[src/rtl/sysid_pkg.sv]
// Shared constants for the system-ID register file: word map, CONTROL bit
// positions and the user-word limit.
package sysid_pkg;

    localparam logic [3:0] ADDR_ID        = 4'd0;
    localparam logic [3:0] ADDR_TS        = 4'd1;
    localparam logic [3:0] ADDR_UP_LO     = 4'd2;
    localparam logic [3:0] ADDR_UP_HI     = 4'd3;
    localparam logic [3:0] ADDR_SCRATCH   = 4'd4;
    localparam logic [3:0] ADDR_CTRL      = 4'd5;
    localparam logic [3:0] ADDR_UCNT      = 4'd6;
    localparam logic [3:0] ADDR_USER_BASE = 4'd8;

    localparam int CTRL_EN_BIT  = 0;
    localparam int CTRL_CLR_BIT = 1;

    localparam int MAX_USER = 8;

    // Byte-lane merge for partial writes: lanes with be[i]=0 keep old data.
    function automatic logic [31:0] merge_bytes(input logic [31:0] old_word,
                                                input logic [31:0] new_word,
                                                input logic [3:0]  be);
        logic [31:0] result;
        result = old_word;
        for (int i = 0; i < 4; i++) begin
            if (be[i]) begin
                result[8*i +: 8] = new_word[8*i +: 8];
            end
        end
        return result;
    endfunction

endpackage

[src/rtl/sysid_regs_if.sv]
// Avalon-MM slave bus bundle for the system-ID register file.
interface sysid_regs_if #(
    parameter int ADDR_W = 4
);
    // Handshake: no waitrequest, so read/write strobes are accepted in the
    // cycle they are presented; each accepted read yields exactly one
    // readdatavalid pulse with readdata on the following cycle.
    logic [ADDR_W-1:0] address;
    logic              read;
    logic              write;
    logic [31:0]       writedata;
    logic [3:0]        byteenable;
    logic [31:0]       readdata;
    logic              readdatavalid;

    modport master (
        output address, read, write, writedata, byteenable,
        input  readdata, readdatavalid
    );

    modport slave (
        input  address, read, write, writedata, byteenable,
        output readdata, readdatavalid
    );
endinterface

[src/rtl/sysid_uptime.sv]
// 64-bit free-running uptime counter with enable/clear, plus the HI-word
// snapshot that makes a LO-then-HI read pair atomic.
module sysid_uptime (
    input  logic        clock,
    input  logic        reset,
    input  logic        en,
    input  logic        clr,
    input  logic        snap,
    output logic [31:0] count_lo,
    output logic [31:0] snapshot
);

    logic [63:0] count;

    // Clear wins over increment; wrap at 2^64 is silent.
    always_ff @(posedge clock or posedge reset) begin
        if (reset) begin
            count <= '0;
        end else if (clr) begin
            count <= '0;
        end else if (en) begin
            count <= count + 64'd1;
        end
    end

    always_ff @(posedge clock or posedge reset) begin
        if (reset) begin
            snapshot <= '0;
        end else if (snap) begin
            snapshot <= count[63:32];
        end
    end

    assign count_lo = count[31:0];

endmodule

[src/rtl/sysid_regs.sv]
// System-ID / housekeeping register file: ID, build timestamp, uptime,
// scratch, control and up to eight constant user words, 1-cycle read latency.
import sysid_pkg::*;

module sysid_regs #(
    parameter logic [31:0]              SYS_ID     = 32'h0000_0000,
    parameter logic [31:0]              TIMESTAMP  = 32'h0000_0000,
    parameter int                       ADDR_W     = 4,
    parameter int                       NUM_USER   = 0,
    parameter logic [MAX_USER*32-1:0]   USER_WORDS = '0
) (
    input  logic       clock,
    input  logic       reset,
    sysid_regs_if.slave bus
);

    if (NUM_USER < 0 || NUM_USER > MAX_USER) begin : g_bad_num_user
        $error("sysid_regs: NUM_USER must be in 0..8");
    end
    if (ADDR_W < 4) begin : g_bad_addr_w
        $error("sysid_regs: ADDR_W must be at least 4");
    end

    logic [3:0]  addr_lo;
    logic        addr_in_map;
    logic [2:0]  user_idx;
    logic        wr_scratch;
    logic        wr_ctrl;
    logic        clr_pulse;
    logic        snap_hi;
    logic        ctrl_en;
    logic [31:0] scratch;
    logic [31:0] count_lo;
    logic [31:0] snapshot;
    logic [31:0] rd_mux;

    // Only the low 16 words are mapped; anything above aliases to nothing.
    assign addr_lo     = bus.address[3:0];
    assign addr_in_map = ((bus.address >> 4) == '0);
    assign user_idx    = 3'(addr_lo - ADDR_USER_BASE);

    assign wr_scratch = bus.write && addr_in_map && (addr_lo == ADDR_SCRATCH);
    assign wr_ctrl    = bus.write && addr_in_map && (addr_lo == ADDR_CTRL) && bus.byteenable[0];
    assign clr_pulse  = wr_ctrl && bus.writedata[CTRL_CLR_BIT];
    assign snap_hi    = bus.read && addr_in_map && (addr_lo == ADDR_UP_LO);

    sysid_uptime u_uptime (
        .clock    (clock),
        .reset    (reset),
        .en       (ctrl_en),
        .clr      (clr_pulse),
        .snap     (snap_hi),
        .count_lo (count_lo),
        .snapshot (snapshot)
    );

    always_ff @(posedge clock or posedge reset) begin
        if (reset) begin
            scratch <= '0;
            ctrl_en <= 1'b1;
        end else begin
            if (wr_scratch) begin
                scratch <= merge_bytes(scratch, bus.writedata, bus.byteenable);
            end
            if (wr_ctrl) begin
                ctrl_en <= bus.writedata[CTRL_EN_BIT];
            end
        end
    end

    always_comb begin
        rd_mux = '0;
        if (addr_in_map) begin
            case (addr_lo)
                ADDR_ID:      rd_mux = SYS_ID;
                ADDR_TS:      rd_mux = TIMESTAMP;
                ADDR_UP_LO:   rd_mux = count_lo;
                ADDR_UP_HI:   rd_mux = snapshot;
                ADDR_SCRATCH: rd_mux = scratch;
                ADDR_CTRL:    rd_mux[CTRL_EN_BIT] = ctrl_en;
                ADDR_UCNT:    rd_mux = 32'(NUM_USER);
                default: begin
                    if (addr_lo >= ADDR_USER_BASE && int'(user_idx) < NUM_USER) begin
                        rd_mux = USER_WORDS[{user_idx, 5'd0} +: 32];
                    end
                end
            endcase
        end
    end

    // Read data reflects pre-edge state, so a concurrent write is not visible.
    always_ff @(posedge clock or posedge reset) begin
        if (reset) begin
            bus.readdata      <= '0;
            bus.readdatavalid <= 1'b0;
        end else begin
            bus.readdatavalid <= bus.read;
            if (bus.read) begin
                bus.readdata <= rd_mux;
            end
        end
    end

endmodule

[src/flat_wrapper.sv]
// flat-port wrapper written by rule: the top's interface ports become plain ports
module sysid_regs_flat 
#(
    parameter logic [31:0]              SYS_ID     = 32'h0000_0000,
    parameter logic [31:0]              TIMESTAMP  = 32'h0000_0000,
    parameter int                       ADDR_W     = 4,
    parameter int                       NUM_USER   = 0,
    parameter logic [MAX_USER*32-1:0]   USER_WORDS = '0
)
  (clock, reset, bus_address, bus_read, bus_write, bus_writedata, bus_byteenable, bus_readdata, bus_readdatavalid);
  sysid_regs_if #(.ADDR_W(ADDR_W)) bus_i ();
  input  logic clock;
  input  logic reset;
  input wire logic [$bits(bus_i.address)-1:0] bus_address;
  input wire logic [$bits(bus_i.read)-1:0] bus_read;
  input wire logic [$bits(bus_i.write)-1:0] bus_write;
  input wire logic [$bits(bus_i.writedata)-1:0] bus_writedata;
  input wire logic [$bits(bus_i.byteenable)-1:0] bus_byteenable;
  output wire logic [$bits(bus_i.readdata)-1:0] bus_readdata;
  output wire logic [$bits(bus_i.readdatavalid)-1:0] bus_readdatavalid;
  assign bus_i.address = bus_address;
  assign bus_i.read = bus_read;
  assign bus_i.write = bus_write;
  assign bus_i.writedata = bus_writedata;
  assign bus_i.byteenable = bus_byteenable;
  assign bus_readdata = bus_i.readdata;
  assign bus_readdatavalid = bus_i.readdatavalid;
  sysid_regs #(.SYS_ID(SYS_ID), .TIMESTAMP(TIMESTAMP), .ADDR_W(ADDR_W), .NUM_USER(NUM_USER), .USER_WORDS(USER_WORDS)) u_core (.clock(clock), .reset(reset), .bus(bus_i));
endmodule
[config.mk]
export PLATFORM = asap7
export DESIGN_NAME = sysid_regs_flat
export DESIGN_NICKNAME = d
export VERILOG_FILES = /design/src/rtl/sysid_pkg.sv /design/src/rtl/sysid_regs_if.sv /design/src/rtl/sysid_uptime.sv /design/src/rtl/sysid_regs.sv /design/src/flat_wrapper.sv
export SDC_FILE = /design/constraint.sdc
export NUM_CORES = 1
export LEC_CHECK = 0
export ABC_AREA = 1
export BUFFER_PORTS_ARGS = -buffer_cell BUFx2_ASAP7_75t_R
export CORE_UTILIZATION = 55
export CORNER = BC
export CTS_BUF_LIST = BUFx8_ASAP7_75t_R
export DETAILED_ROUTE_END_ITERATION = 12
export PLACE_DENSITY = 0.79
export SLEW_MARGIN = 20
export SYNTH_ARGS = -nofsm -noshare
export SYNTH_HDL_FRONTEND = slang
export SYNTH_SLANG_ARGS = --single-unit
[constraint.sdc]
# times in ps, capacitances in fF
create_clock -name clock -period 420 [get_ports clock]
set_input_delay 42 -clock clock [delete_from_list [all_inputs] [get_ports clock]]
set_output_delay 42 -clock clock [all_outputs]
set_load 3 [all_outputs]
After elaboration in Yosys (flattened, before gate mapping):

Cells that the tools add are included.

* logic and storage cells: 28
* register bits after elaboration: 162
* output and inout bits: 33
* input bits: 44

* muxes and demuxes: 4
* add/sub/neg operators: 1
* reductions and logical operators: 10
* eq/ne operators: 4

Operator list (number)
* 2-to-1 mux 64 bit: 2
* case mux 31 bit (3 select lines): 1
* adder 64 x 1 -> 64 bit, second input constant: 1
* equality test 4 x 2 -> 1 bit, second input constant: 2
* equality test 4 x 3 -> 1 bit, second input constant: 2
* AND reduction 2 bit: 4
* logical AND 1 bit: 5
* case mux 1 bit (4 select lines): 1
* nonzero test 2 bit: 1

Depth between registers and ports, before layout:

Gate-level depths: netlist of the first run.

* depth in word-level cells: 5
* gate-level depth with buffers: 9
* depth with buffers taken out: 9

By module:

Synthesis of the first run repeated with hierarchy kept, for this count alone.

* cell total of the unflattened synthesis: 1190
* area total of the unflattened synthesis: 158.849 um^2

By module, submodules not included
* sysid_uptime: cells an instance 750, sequential area each 36.392 um^2, instances 1, area each 95.251 um^2
* sysid_regs: cells an instance 440, sequential area each 25.019 um^2, instances 1, area each 63.598 um^2

Worst setup path after synthesis of the first run:

Ideal clock, no wire load.

* kind: flip-flop to flip-flop
* start point: register u_core.u_uptime.count[0]
* end point: register u_core.u_uptime.count[49]
* arrival time: 195.7 ps
* setup slack: 209.5 ps
* data required time: 405.3 ps
* period minus slack after synthesis: 210.5 ps
* stages on the path, launching flop included: 10
* path buffers: 0
* library setup time: 14.7 ps
* cells stage by stage: DFFASRHQNx1 NOR2x2 NAND2x2 NOR2x2 NAND2x2 NOR2x2 INVx4 NOR2x2 AO21x2 NOR2x2

* longest elaborated chain between the ends: 3

Ends and longest elaborated chain
* start, declared: RTL line sysid_uptime.sv:13 `logic [63:0] count;`
* start signal, assigned: RTL line sysid_uptime.sv:22 `count <= count + 64'd1;`
* adder 64 x 1 -> 64 bit: RTL line sysid_uptime.sv:22
* 2-to-1 mux 64 bit: RTL line sysid_uptime.sv:21 `end else if (en) begin`
* 2-to-1 mux 64 bit: RTL line sysid_uptime.sv:19 `end else if (clr) begin`

Every way passes these cells. The select of a mux whose other input is x is not followed.
A chain may end at the register's enable or synchronous reset.

Final worst setup path of the first run:

* start point: register u_core.ctrl_en
* end point: register u_core.u_uptime.count[29]

* longest elaborated chain between the ends: 1

Ends and longest elaborated chain
* start, declared: RTL line sysid_regs.sv:31 `logic ctrl_en;`
* start signal, assigned: RTL line sysid_regs.sv:66 `ctrl_en <= bus.writedata[CTRL_EN_BIT];`
* nonzero test 2 bit (no source line)

Every way passes these cells.

==> results of run 1 <==
## per-layer routing
| metal | up-vias | share of wire (%) |
|---|---|---|
| M7 | - | 0 |
| M1 | 3505 | - |
| M5 | 0 | 2.2 |
| M6 | 0 | 0 |
| M3 | 708 | 52 |
| M4 | 71 | 11 |
| M2 | 5371 | 34 |
## flip-flops by register name, summed over array words and instances (netlist names)
register / cells
u_core.ctrl_en: 1
u_core.u_uptime.snapshot: 32
u_core.scratch: 32
u_core.bus.readdatavalid: 1
u_core.u_uptime.count: 64
u_core.bus.readdata: 32
## worst paths after layout
path,cells past startpoint,endpoint,slack (ps)
max,8,u_core.u_uptime.count[29]$_DFFE_PP0P_,162
min,2,u_core.scratch[20]$_DFFE_PP0P_,0.9
max reg2reg,8,u_core.u_uptime.count[29]$_DFFE_PP0P_,162
min reg2reg,1,u_core.bus.readdata[22]$_DFFE_PP0P_,39
max in group asynchronous,3,u_core.u_uptime.count[16]$_DFFE_PP0P_,293
min in group asynchronous,2,u_core.u_uptime.count[39]$_DFFE_PP0P_,21
## cells in the final DEF, fill, tap and decap left out, drive strengths merged, types with 31 or more instances in the layout
cell,netlist,routed
AND2,33,33
AND3,47,47
AO21,72,72
AOI21,33,33
BUF,36,116
DFFASRHQN,162,162
INV,110,115
NAND2,148,148
NOR2,197,197
OA21,35,35
OAI21,31,31
OAI22,33,33
TIEHI,1,162
## power by group
group | switching, W | leakage (nW) | internal, W
clock network | 0.000276 | 4.26 | 0.000229
registers | 0.0000908 | 18.1 | 0.000543
logic | 0.000141 | 49.2 | 0.000115
total | 0.000507 | 71.5 | 0.000887
## critical path: stages (launching register included)
cell and delay [ps]:
DFFASRHQNx1 39, BUFx3 26, INVx1 55, AND4x1 39, NAND2x1 19, NOR2x1 18
INVx1 16, NAND2x1 11, AND3x1 19
## cells by family (layout without fill, tap and decap cells)
| group | Yosys count | in the layout | share of synthesized area, % |
|---|---|---|---|
| flip-flops | 162 | 162 | 44.97 |
| AND/OR/NAND/NOR | 447 | 447 | 30.41 |
| buffers and inverters | 146 | 240 | 5.680 |
| other | 1 | 162 | 0.03203 |
| AO/OA/AOI/OAI | 230 | 230 | 18.91 |
## cell type report
type                    instances  area (um2)  area share (%)
repair buffers                 98       7.392           4.671
well taps                     116       3.383           2.137
tie cells                     162       7.086           4.477
clock inverters                14       3.528           2.229
clock buffers                  18       3.149           1.990
multi-input cells             677       67.35           42.55
inverters                     110       4.972           3.141
flip-flops and latches        162       61.41           38.80
## stage by stage
stage	cell area [um2]	util [%]	setup WS, ps	power, W
final	158.3	64.31	161.5	0.001394
after global routing	158.3	64.31	156.1	0.001429
after CTS	157.3	63.93	164.0	0.001391
after detailed placement	150.6	61.22	157.1	0.0008957
after global placement	150.6	61.22	161.2	0.0008919
after floorplan	143.6	-	164.9	0.0008429
## repair_timing
item                                   4_1_cts  5_1_grt
setup buffers                                0        0
hold buffers                                 0       13
endpoints found under the hold margin        0       13
setup endpoints to repair                    0        0
==> results.cfg, run 1 <==
[job]
drv_cap = 0

[cells_and_area]
drive_gt1_share_pct = 20.06
area_delta_synth_final_pct = 15.90
nFillCells = 1290
finalNonFillerCells = 1357
nets = 1272
diodes = 0

[routing]
drt_iter0_markers = 204
dr.pass1.iters = 3
wl_m4_um = 344
wl_per_cell_um = 2.263
wirelength_um = 3071
viasPerCell = 7.115
ant_nets = 0
wl_m3_um = 1598
vias = 9655
drc = 0
m2Wirelength_um = 1058

[clocking]
cts_root_buffer = BUFx8
clock_sinks = 162
htree_levels = 4
clockBufferDepth = 2
cts.repair.resized = 0
cts_made_buffers = 17
cts.clk_slew.worst_paths_ps = 16
cts_tree = done
clk_latency_ps = 55

[critical_path]
crit_path_start_kind = flip-flop
arrival_ps = 294
crit_path_end_kind = flip-flop
cp.required_ps = 456
worst-path-max-fanout = 12
cp-startpoint = u_core.ctrl_en$_DFFE_PP1P_
crit_type = reg2reg
worstReg2RegStart = u_core.ctrl_en$_DFFE_PP1P_

[pwr]
ir_worst_vdd_mv = 4.167
power_density_mw_per_mm2 = 8809
leakage_nw = 71.55

[placed_design]
placedCellCount = 1312
dp_hpwl_um = 2319
numPortBuffers = 76
gp_congestion = 0.6177

[synthesis]
synth-seq-cells = 162
synth_cell_types = 29
yosysTopAreaCell = DFFASRHQNx1
yosysSeqAreaShare_pct = 44.97
ys.flop_type = DFFASRHQNx1
syn_avg_cell_area_um2 = 0.1385
synth_top_area_share_pct = 44.97
synth_area_leaders = DFFASRHQNx1 (45%), NOR2x1 (12%), NAND2x1 (8.7%)
netlist_area_um2 = 136.6
ys_async_sr_fraction_pct = 100.0
yosysWarnings = 1
synthCells = 986
synthMostInstantiatedCell = NOR2x1
synthTopCellsByCount = NOR2x1 (183), DFFASRHQNx1 (162), NAND2x1 (136), INVx1 (103), AO21x1 (70)

[global_route]
top_usage_layer = M2
grt_use_total_pct = 11.81
grt_first_pass_wirelength_um = 4717
use_m4_pct = 2.477
grt_overflow = 0
grt_max_degree = 66
grt_use_m3_pct = 24.97
grt_pass1_vias = 8557
grtUsagem2_pct = 27.78

[sta]
tightest_slew_ps = 176.7
fin_skew_ps = 10.36
rsz0062_at_grt = false
hold_viol = 0
relSlewSlack_pct = 44.78
fin_crit_sh_pct = 61.54
whs_ps = 0.9422
finalSetupViolations = 0
fmax_mhz = 3869
fin_tns_setup_ps = 0
slew_viol_final = 0
period_minus_slack_ps = 258.5

[die]
core_um2 = 246.1
die_h_um = 17.76
initial_core_util_pct = 55.49
dieArea_um2 = 315.3
die_x_um = 17.76
rows = 58
io_pins = 77

[min_path]
hold_class = in2reg
min-delay-start = bus_writedata[20]

[outcome]
status = finished clean
(Power assumes the default switching activity.)
==> run 2: changes to the inputs <==
--- a/config.mk
+++ b/config.mk
@@ -11,7 +11,7 @@
 export CORNER = BC
 export CTS_BUF_LIST = BUFx8_ASAP7_75t_R
 export DETAILED_ROUTE_END_ITERATION = 12
-export PLACE_DENSITY = 0.79
+export PLACE_DENSITY = 0.76
 export SLEW_MARGIN = 20
 export SYNTH_ARGS = -nofsm -noshare
 export SYNTH_HDL_FRONTEND = slang
==> constraint.sdc (replaced) <==
# times in ps, capacitances in fF
create_clock -name clock -period 270 [get_ports clock]
set_input_delay 27 -clock clock [delete_from_list [all_inputs] [get_ports clock]]
set_output_delay 27 -clock clock [all_outputs]
set_load 3 [all_outputs]
==> results.cfg, run 2 (synthesis results as in run 1) <==
[die]
initial_core_util_pct = 55.49
dieArea_um2 = 315.3
core_um2 = 246.1
io_pins = 77
rows = 58
die_h_um = 17.76
die_x_um = 17.76

[cells_and_area]
final_cell_area_um2 = 160.4
layout_commonest_cell = NOR2x1
drive_gt1_share_pct = 22.26
nets = 1307
regMostFlops = u_core.u_uptime.count
nFillCells = 1322
largest_register_ffs = 64
layout_common_cells = NOR2x1 (183), DFFASRHQNx1 (162), TIEHIx1 (162), NAND2x1 (136), BUFx2 (118)
diodes = 0
area_delta_synth_final_pct = 17.47
multiInputGateArea_um2 = 67.35
seq_area_um2 = 61.41

[routing]
vias = 9820
drt_iter0_markers = 139
ant_nets = 0
wirelength_um = 3126
wl_per_cell_um = 2.246
viasPerCell = 7.055
drc = 0
dr.pass1.iters = 3

[pwr]
ir_worst_vdd_mv = 7.795
power_density_mw_per_mm2 = 13250
leakage_nw = 74.07

[sta]
finalSetupViolations = 0
fin_tns_setup_ps = 0
fin_skew_ps = 7.078
fin_crit_sh_pct = 83.84
whs_ps = 1.687
tightest_slew_ps = 136.9
fmax_mhz = 4418
rsz0062_at_grt = false
period_minus_slack_ps = 226.4
slew_viol_final = 0
hold_viol = 0
relSlewSlack_pct = 57.21

[critical_path]
critical_path.max_stage_delay_ps = 61
cp-startpoint = u_core.u_uptime.count[0]$_DFFE_PP0P_
arrival_ps = 264
crit_path_end_kind = flip-flop
crit_path_start_kind = flip-flop
ff2ff_setup_slack_ps = 44
cp_top_family = simple AND/OR/NAND/NOR gates
cp_cell_sequence = NOR2x2 -> NAND2x2 -> NOR2x2 -> NAND2x2 -> NOR2x2 -> INVx4 -> NOR2x2 -> AO21x2 -> NOR2x2
r2r-end = u_core.u_uptime.count[49]$_DFFE_PP0P_
worst-path-max-fanout = 5
slowest_stage = DFFASRHQNx1
crit_type = reg2reg
path_common_cell = NOR2x2
cp.required_ps = 307
path_buf_inv = 1
worst-path-stages = 9
crit_end = u_core.u_uptime.count[49]$_DFFE_PP0P_
worstReg2RegStart = u_core.u_uptime.count[0]$_DFFE_PP0P_
worstRegToRegCells = 9

[clocking]
cts.repair.resized = 0
clockBufferDepth = 2
postCtsSetupBuffers = 0
clk_latency_ps = 52
cts_made_buffers = 17
clock_sinks = 162
htree_levels = 4
cts_tree = done
cts_root_buffer = BUFx8
cts.clk_slew.worst_paths_ps = 14

[placed_design]
dp_hpwl_um = 2348
post_dp_cell_area_um2 = 151.6
numPortBuffers = 76
gp_congestion = 0.6123

[outcome]
status = finished clean

[global_route]
grt_use_total_pct = 12.10
grt_pass1_vias = 8940
grt_first_pass_wirelength_um = 4814
grt_max_degree = 57
grt_overflow = 0

[min_path]
hold_class = in2reg

[job]
drv_cap = 0
## run 2: cell count changes in the layout (fill, tap and decap cells not counted), sizes merged
cell,previous run,this run
BUF,116,151
CKINVDC,9,6
INV,115,118
## run 2: area by class of cell
| type | count | area share, % |
|---|---|---|
| flip-flops and latches | 162 | 38.28 |
| tie cells | 162 | 4.417 |
| repair buffers | 133 | 6.508 |
| inverters | 110 | 3.099 |
| clock buffers | 18 | 1.963 |
| multi-input cells | 677 | 41.98 |
| clock inverters | 14 | 1.636 |
| well taps | 116 | 2.109 |
## run 2: layer usage
| layer | wire (um) | global-route usage, % |
|---|---|---|
| M7 | 0 | 0 |
| M2 | 1068 | 28.25 |
| M6 | 0 | 0 |
| M5 | 59 | 2.308 |
| M3 | 1657 | 26.30 |
| M4 | 341 | 2.073 |
## run 2: per-stage QoR
step                cells  utilization [%]  setup WS [ps]  total power, W
floorplan            1147                -          29.91        0.001311
global route         1392            65.19          36.69        0.002181
finish               1392            65.19          43.64        0.002125
global placement     1318            61.60          39.32        0.001390
detailed placement   1318            61.60          36.99        0.001397
CTS                  1390            65.13          44.04        0.002128
## run 2: worst reg2reg max path, delay by kind of cell, from the launching register on
family	cells	stage delay (ps)
flops	1	61
buf+inv	1	12
compound gates	1	26
simple gates	7	118
## run 2: worst min-delay path by stage
stage | slack [ps] | endpoint | startpoint | depth (start not counted)
5_1_grt | 0.1 | u_core.scratch[7]$_DFFE_PP0P_ | bus_writedata[7] | 3
3_5_place_dp | 39 | u_core.u_uptime.snapshot[14]$_DFFE_PP0P_ | u_core.u_uptime.snapshot[14]$_DFFE_PP0P_ | 1
4_1_cts | 0.03 | u_core.scratch[18]$_DFFE_PP0P_ | bus_writedata[18] | 3
2_1_floorplan | 17 | u_core.bus.readdatavalid$_DFF_PP0_ | bus_read | 0
3_3_place_gp | 39 | u_core.u_uptime.snapshot[14]$_DFFE_PP0P_ | u_core.u_uptime.snapshot[14]$_DFFE_PP0P_ | 1
6_report | 2 | u_core.scratch[23]$_DFFE_PP0P_ | bus_writedata[23] | 3
## run 2: what timing repair did
action	in CTS	in global routing
endpoints found under the hold margin	34	2
endpoints found under the setup margin	0	0
hold buffers	40	2
## run 2: where the power goes
group | switching, W | internal [W] | total, W
registers | 0.000141 | 0.000845 | 0.000986
logic | 0.000222 | 0.000189 | 0.000411
clock network | 0.000388 | 0.000341 | 0.000729
total | 0.000751 | 0.00137 | 0.00213
==> run 3: changes to the inputs <==
==> constraint.sdc (replaced) <==
# times in ps, capacitances in fF
create_clock -name clock -period 222 [get_ports clock]
set_input_delay 22.2 -clock clock [delete_from_list [all_inputs] [get_ports clock]]
set_output_delay 22.2 -clock clock [all_outputs]
set_load 3 [all_outputs]
==> results.cfg, run 3 (synthesis results as in run 1) <==
[job]
drv_cap = 0

[placed_design]
numPortBuffers = 76
gp_congestion = 0.6085
dp_hpwl_um = 2381

[global_route]
grt_max_degree = 57
grt_overflow = 0
grt_use_total_pct = 12.19
grt_first_pass_wirelength_um = 4864
grt_pass1_vias = 8965

[critical_path]
worstRegToRegCells = 9
r2r-end = u_core.u_uptime.count[51]$_DFFE_PP0P_
worstReg2RegStart = u_core.u_uptime.count[18]$_DFFE_PP0P_
worst-path-max-fanout = 4
arrival_ps = 253
crit_path_start_kind = flip-flop
cp.required_ps = 256
crit_type = reg2reg
ff2ff_setup_slack_ps = 3
crit_path_end_kind = flip-flop

[routing]
drt_iter0_markers = 123
vias = 9917
ant_nets = 0
dr.pass1.iters = 3
drc = 0
wl_per_cell_um = 2.219
wirelength_um = 3202
viasPerCell = 6.872

[clocking]
cts.clk_slew.worst_paths_ps = 16
clock_sinks = 162
cts_made_buffers = 17
clockBufferDepth = 2
htree_levels = 4
clk_latency_ps = 52
cts.repair.resized = 0
cts_tree = done
cts_root_buffer = BUFx8

[pwr]
sw_frac_of_total_pct = 36.60
p_int_w = 0.001710
pwr-share-seq_pct = 43.7
ir_worst_vdd_mv = 7.623
p_clk_share_pct = 35.5
p_sw_w = 0.0009869
total_power_w = 0.002697
p_comb_share_pct = 20.8
leakage_nw = 80.50
power_density_mw_per_mm2 = 16250

[sta]
slew_viol_final = 0
rsz0062_at_grt = true
finalSetupViolations = 0
tightest_slew_ps = 133.8
fin_tns_setup_ps = 0
fmax_mhz = 4572
hold_viol = 0
period_minus_slack_ps = 218.7
fin_skew_ps = 5.600
relSlewSlack_pct = 58.18
fin_crit_sh_pct = 98.53

[die]
initial_core_util_pct = 55.49
die_x_um = 17.76
dieArea_um2 = 315.3
die_h_um = 17.76
io_pins = 77
core_um2 = 246.1
rows = 58

[cells_and_area]
regMostFlops = u_core.u_uptime.count
nFillCells = 1275
layout_common_cells = NOR2x1 (183), DFFASRHQNx1 (162), TIEHIx1 (162), NAND2x1 (136), BUFx2 (136)
fin_util_pct = 67.42
multiInputGateArea_um2 = 67.35
diodes = 0
nets = 1358
seq_area_um2 = 61.41
drive_gt1_share_pct = 25.24
area_delta_synth_final_pct = 21.49
layout_commonest_cell = NOR2x1
largest_register_ffs = 64

[min_path]
min-delay-start = bus_byteenable[1]
hold_class = in2reg
min_path_cells = 3
whs_endpoint = u_core.scratch[13]$_DFFE_PP0P_

[outcome]
status = finished clean
run 3: worst max path at each step:
stage                                       endpoint                                  start  depth (start not counted)
6_report       u_core.u_uptime.count[51]$_DFFE_PP0P_  u_core.u_uptime.count[18]$_DFFE_PP0P_                          9
5_1_grt        u_core.u_uptime.count[51]$_DFFE_PP0P_  u_core.u_uptime.count[18]$_DFFE_PP0P_                          9
4_1_cts        u_core.u_uptime.count[51]$_DFFE_PP0P_  u_core.u_uptime.count[18]$_DFFE_PP0P_                          9
3_5_place_dp   u_core.u_uptime.count[51]$_DFFE_PP0P_  u_core.u_uptime.count[18]$_DFFE_PP0P_                          9
3_3_place_gp   u_core.u_uptime.count[51]$_DFFE_PP0P_  u_core.u_uptime.count[18]$_DFFE_PP0P_                          9
2_1_floorplan  u_core.u_uptime.count[49]$_DFFE_PP0P_   u_core.u_uptime.count[0]$_DFFE_PP0P_                          9
run 3: worst max-delay path: stages, from the launching register on:
cell and delay, ps:
DFFASRHQNx1 54, NOR2x1 20, NAND2x1 19, NOR2x1 22, NAND2x2 18, INVx1 12, NAND2x1 14, NOR2x2 14
AO21x1 21, NOR2x1 8
run 3: cell type report:
cell class | count | share of cell area [%]
clock inverters | 15 | 2.223
flip-flops and latches | 162 | 37.02
multi-input cells | 677 | 40.59
clock buffers | 17 | 1.793
inverters | 110 | 2.997
tie cells | 162 | 4.271
well taps | 116 | 2.039
repair buffers | 184 | 9.069
run 3: power by group through the flow:
stage	combinational, W	sequential, W	clock (W)
global placement	0.000522	0.00120	0
finish	0.000561	0.00118	0.000958
global route	0.000585	0.00119	0.000990
detailed placement	0.000528	0.00120	0
CTS	0.000549	0.00118	0.000962
floorplan	0.000401	0.00119	0
run 3: repair_timing:
action / 4_1_cts / 5_1_grt
hold endpoints to repair: 61 / 1
hold buffers: 59 / 1
endpoints found under the setup margin: 0 / 13
setup buffers: 0 / 11
run 3: per-layer routing:
layer  vias up  GRT usage, %  part of all wire (%)  wire (um)
M7           -             0                     0          0
M5           0         2.232                   1.9         60
M6           0             0                     0          0
M3         653         26.22                    53       1698
M4          67         2.661                    10        334
M1        3677             -                     -          -
M2        5520         28.28                    35       1109
run 3: metrics by stage:
step	instance area [um2]	instances	hold WS, ps	setup slack (ps)
2_1_floorplan	143.6	1147	12.23	11.53
3_3_place_gp	153.9	1340	38.51	9.515
3_5_place_dp	153.9	1340	38.65	6.401
4_1_cts	164.9	1431	0.01181	2.894
5_1_grt	165.9	1443	0.2595	-2.737
6_report	165.9	1443	1.642	3.270
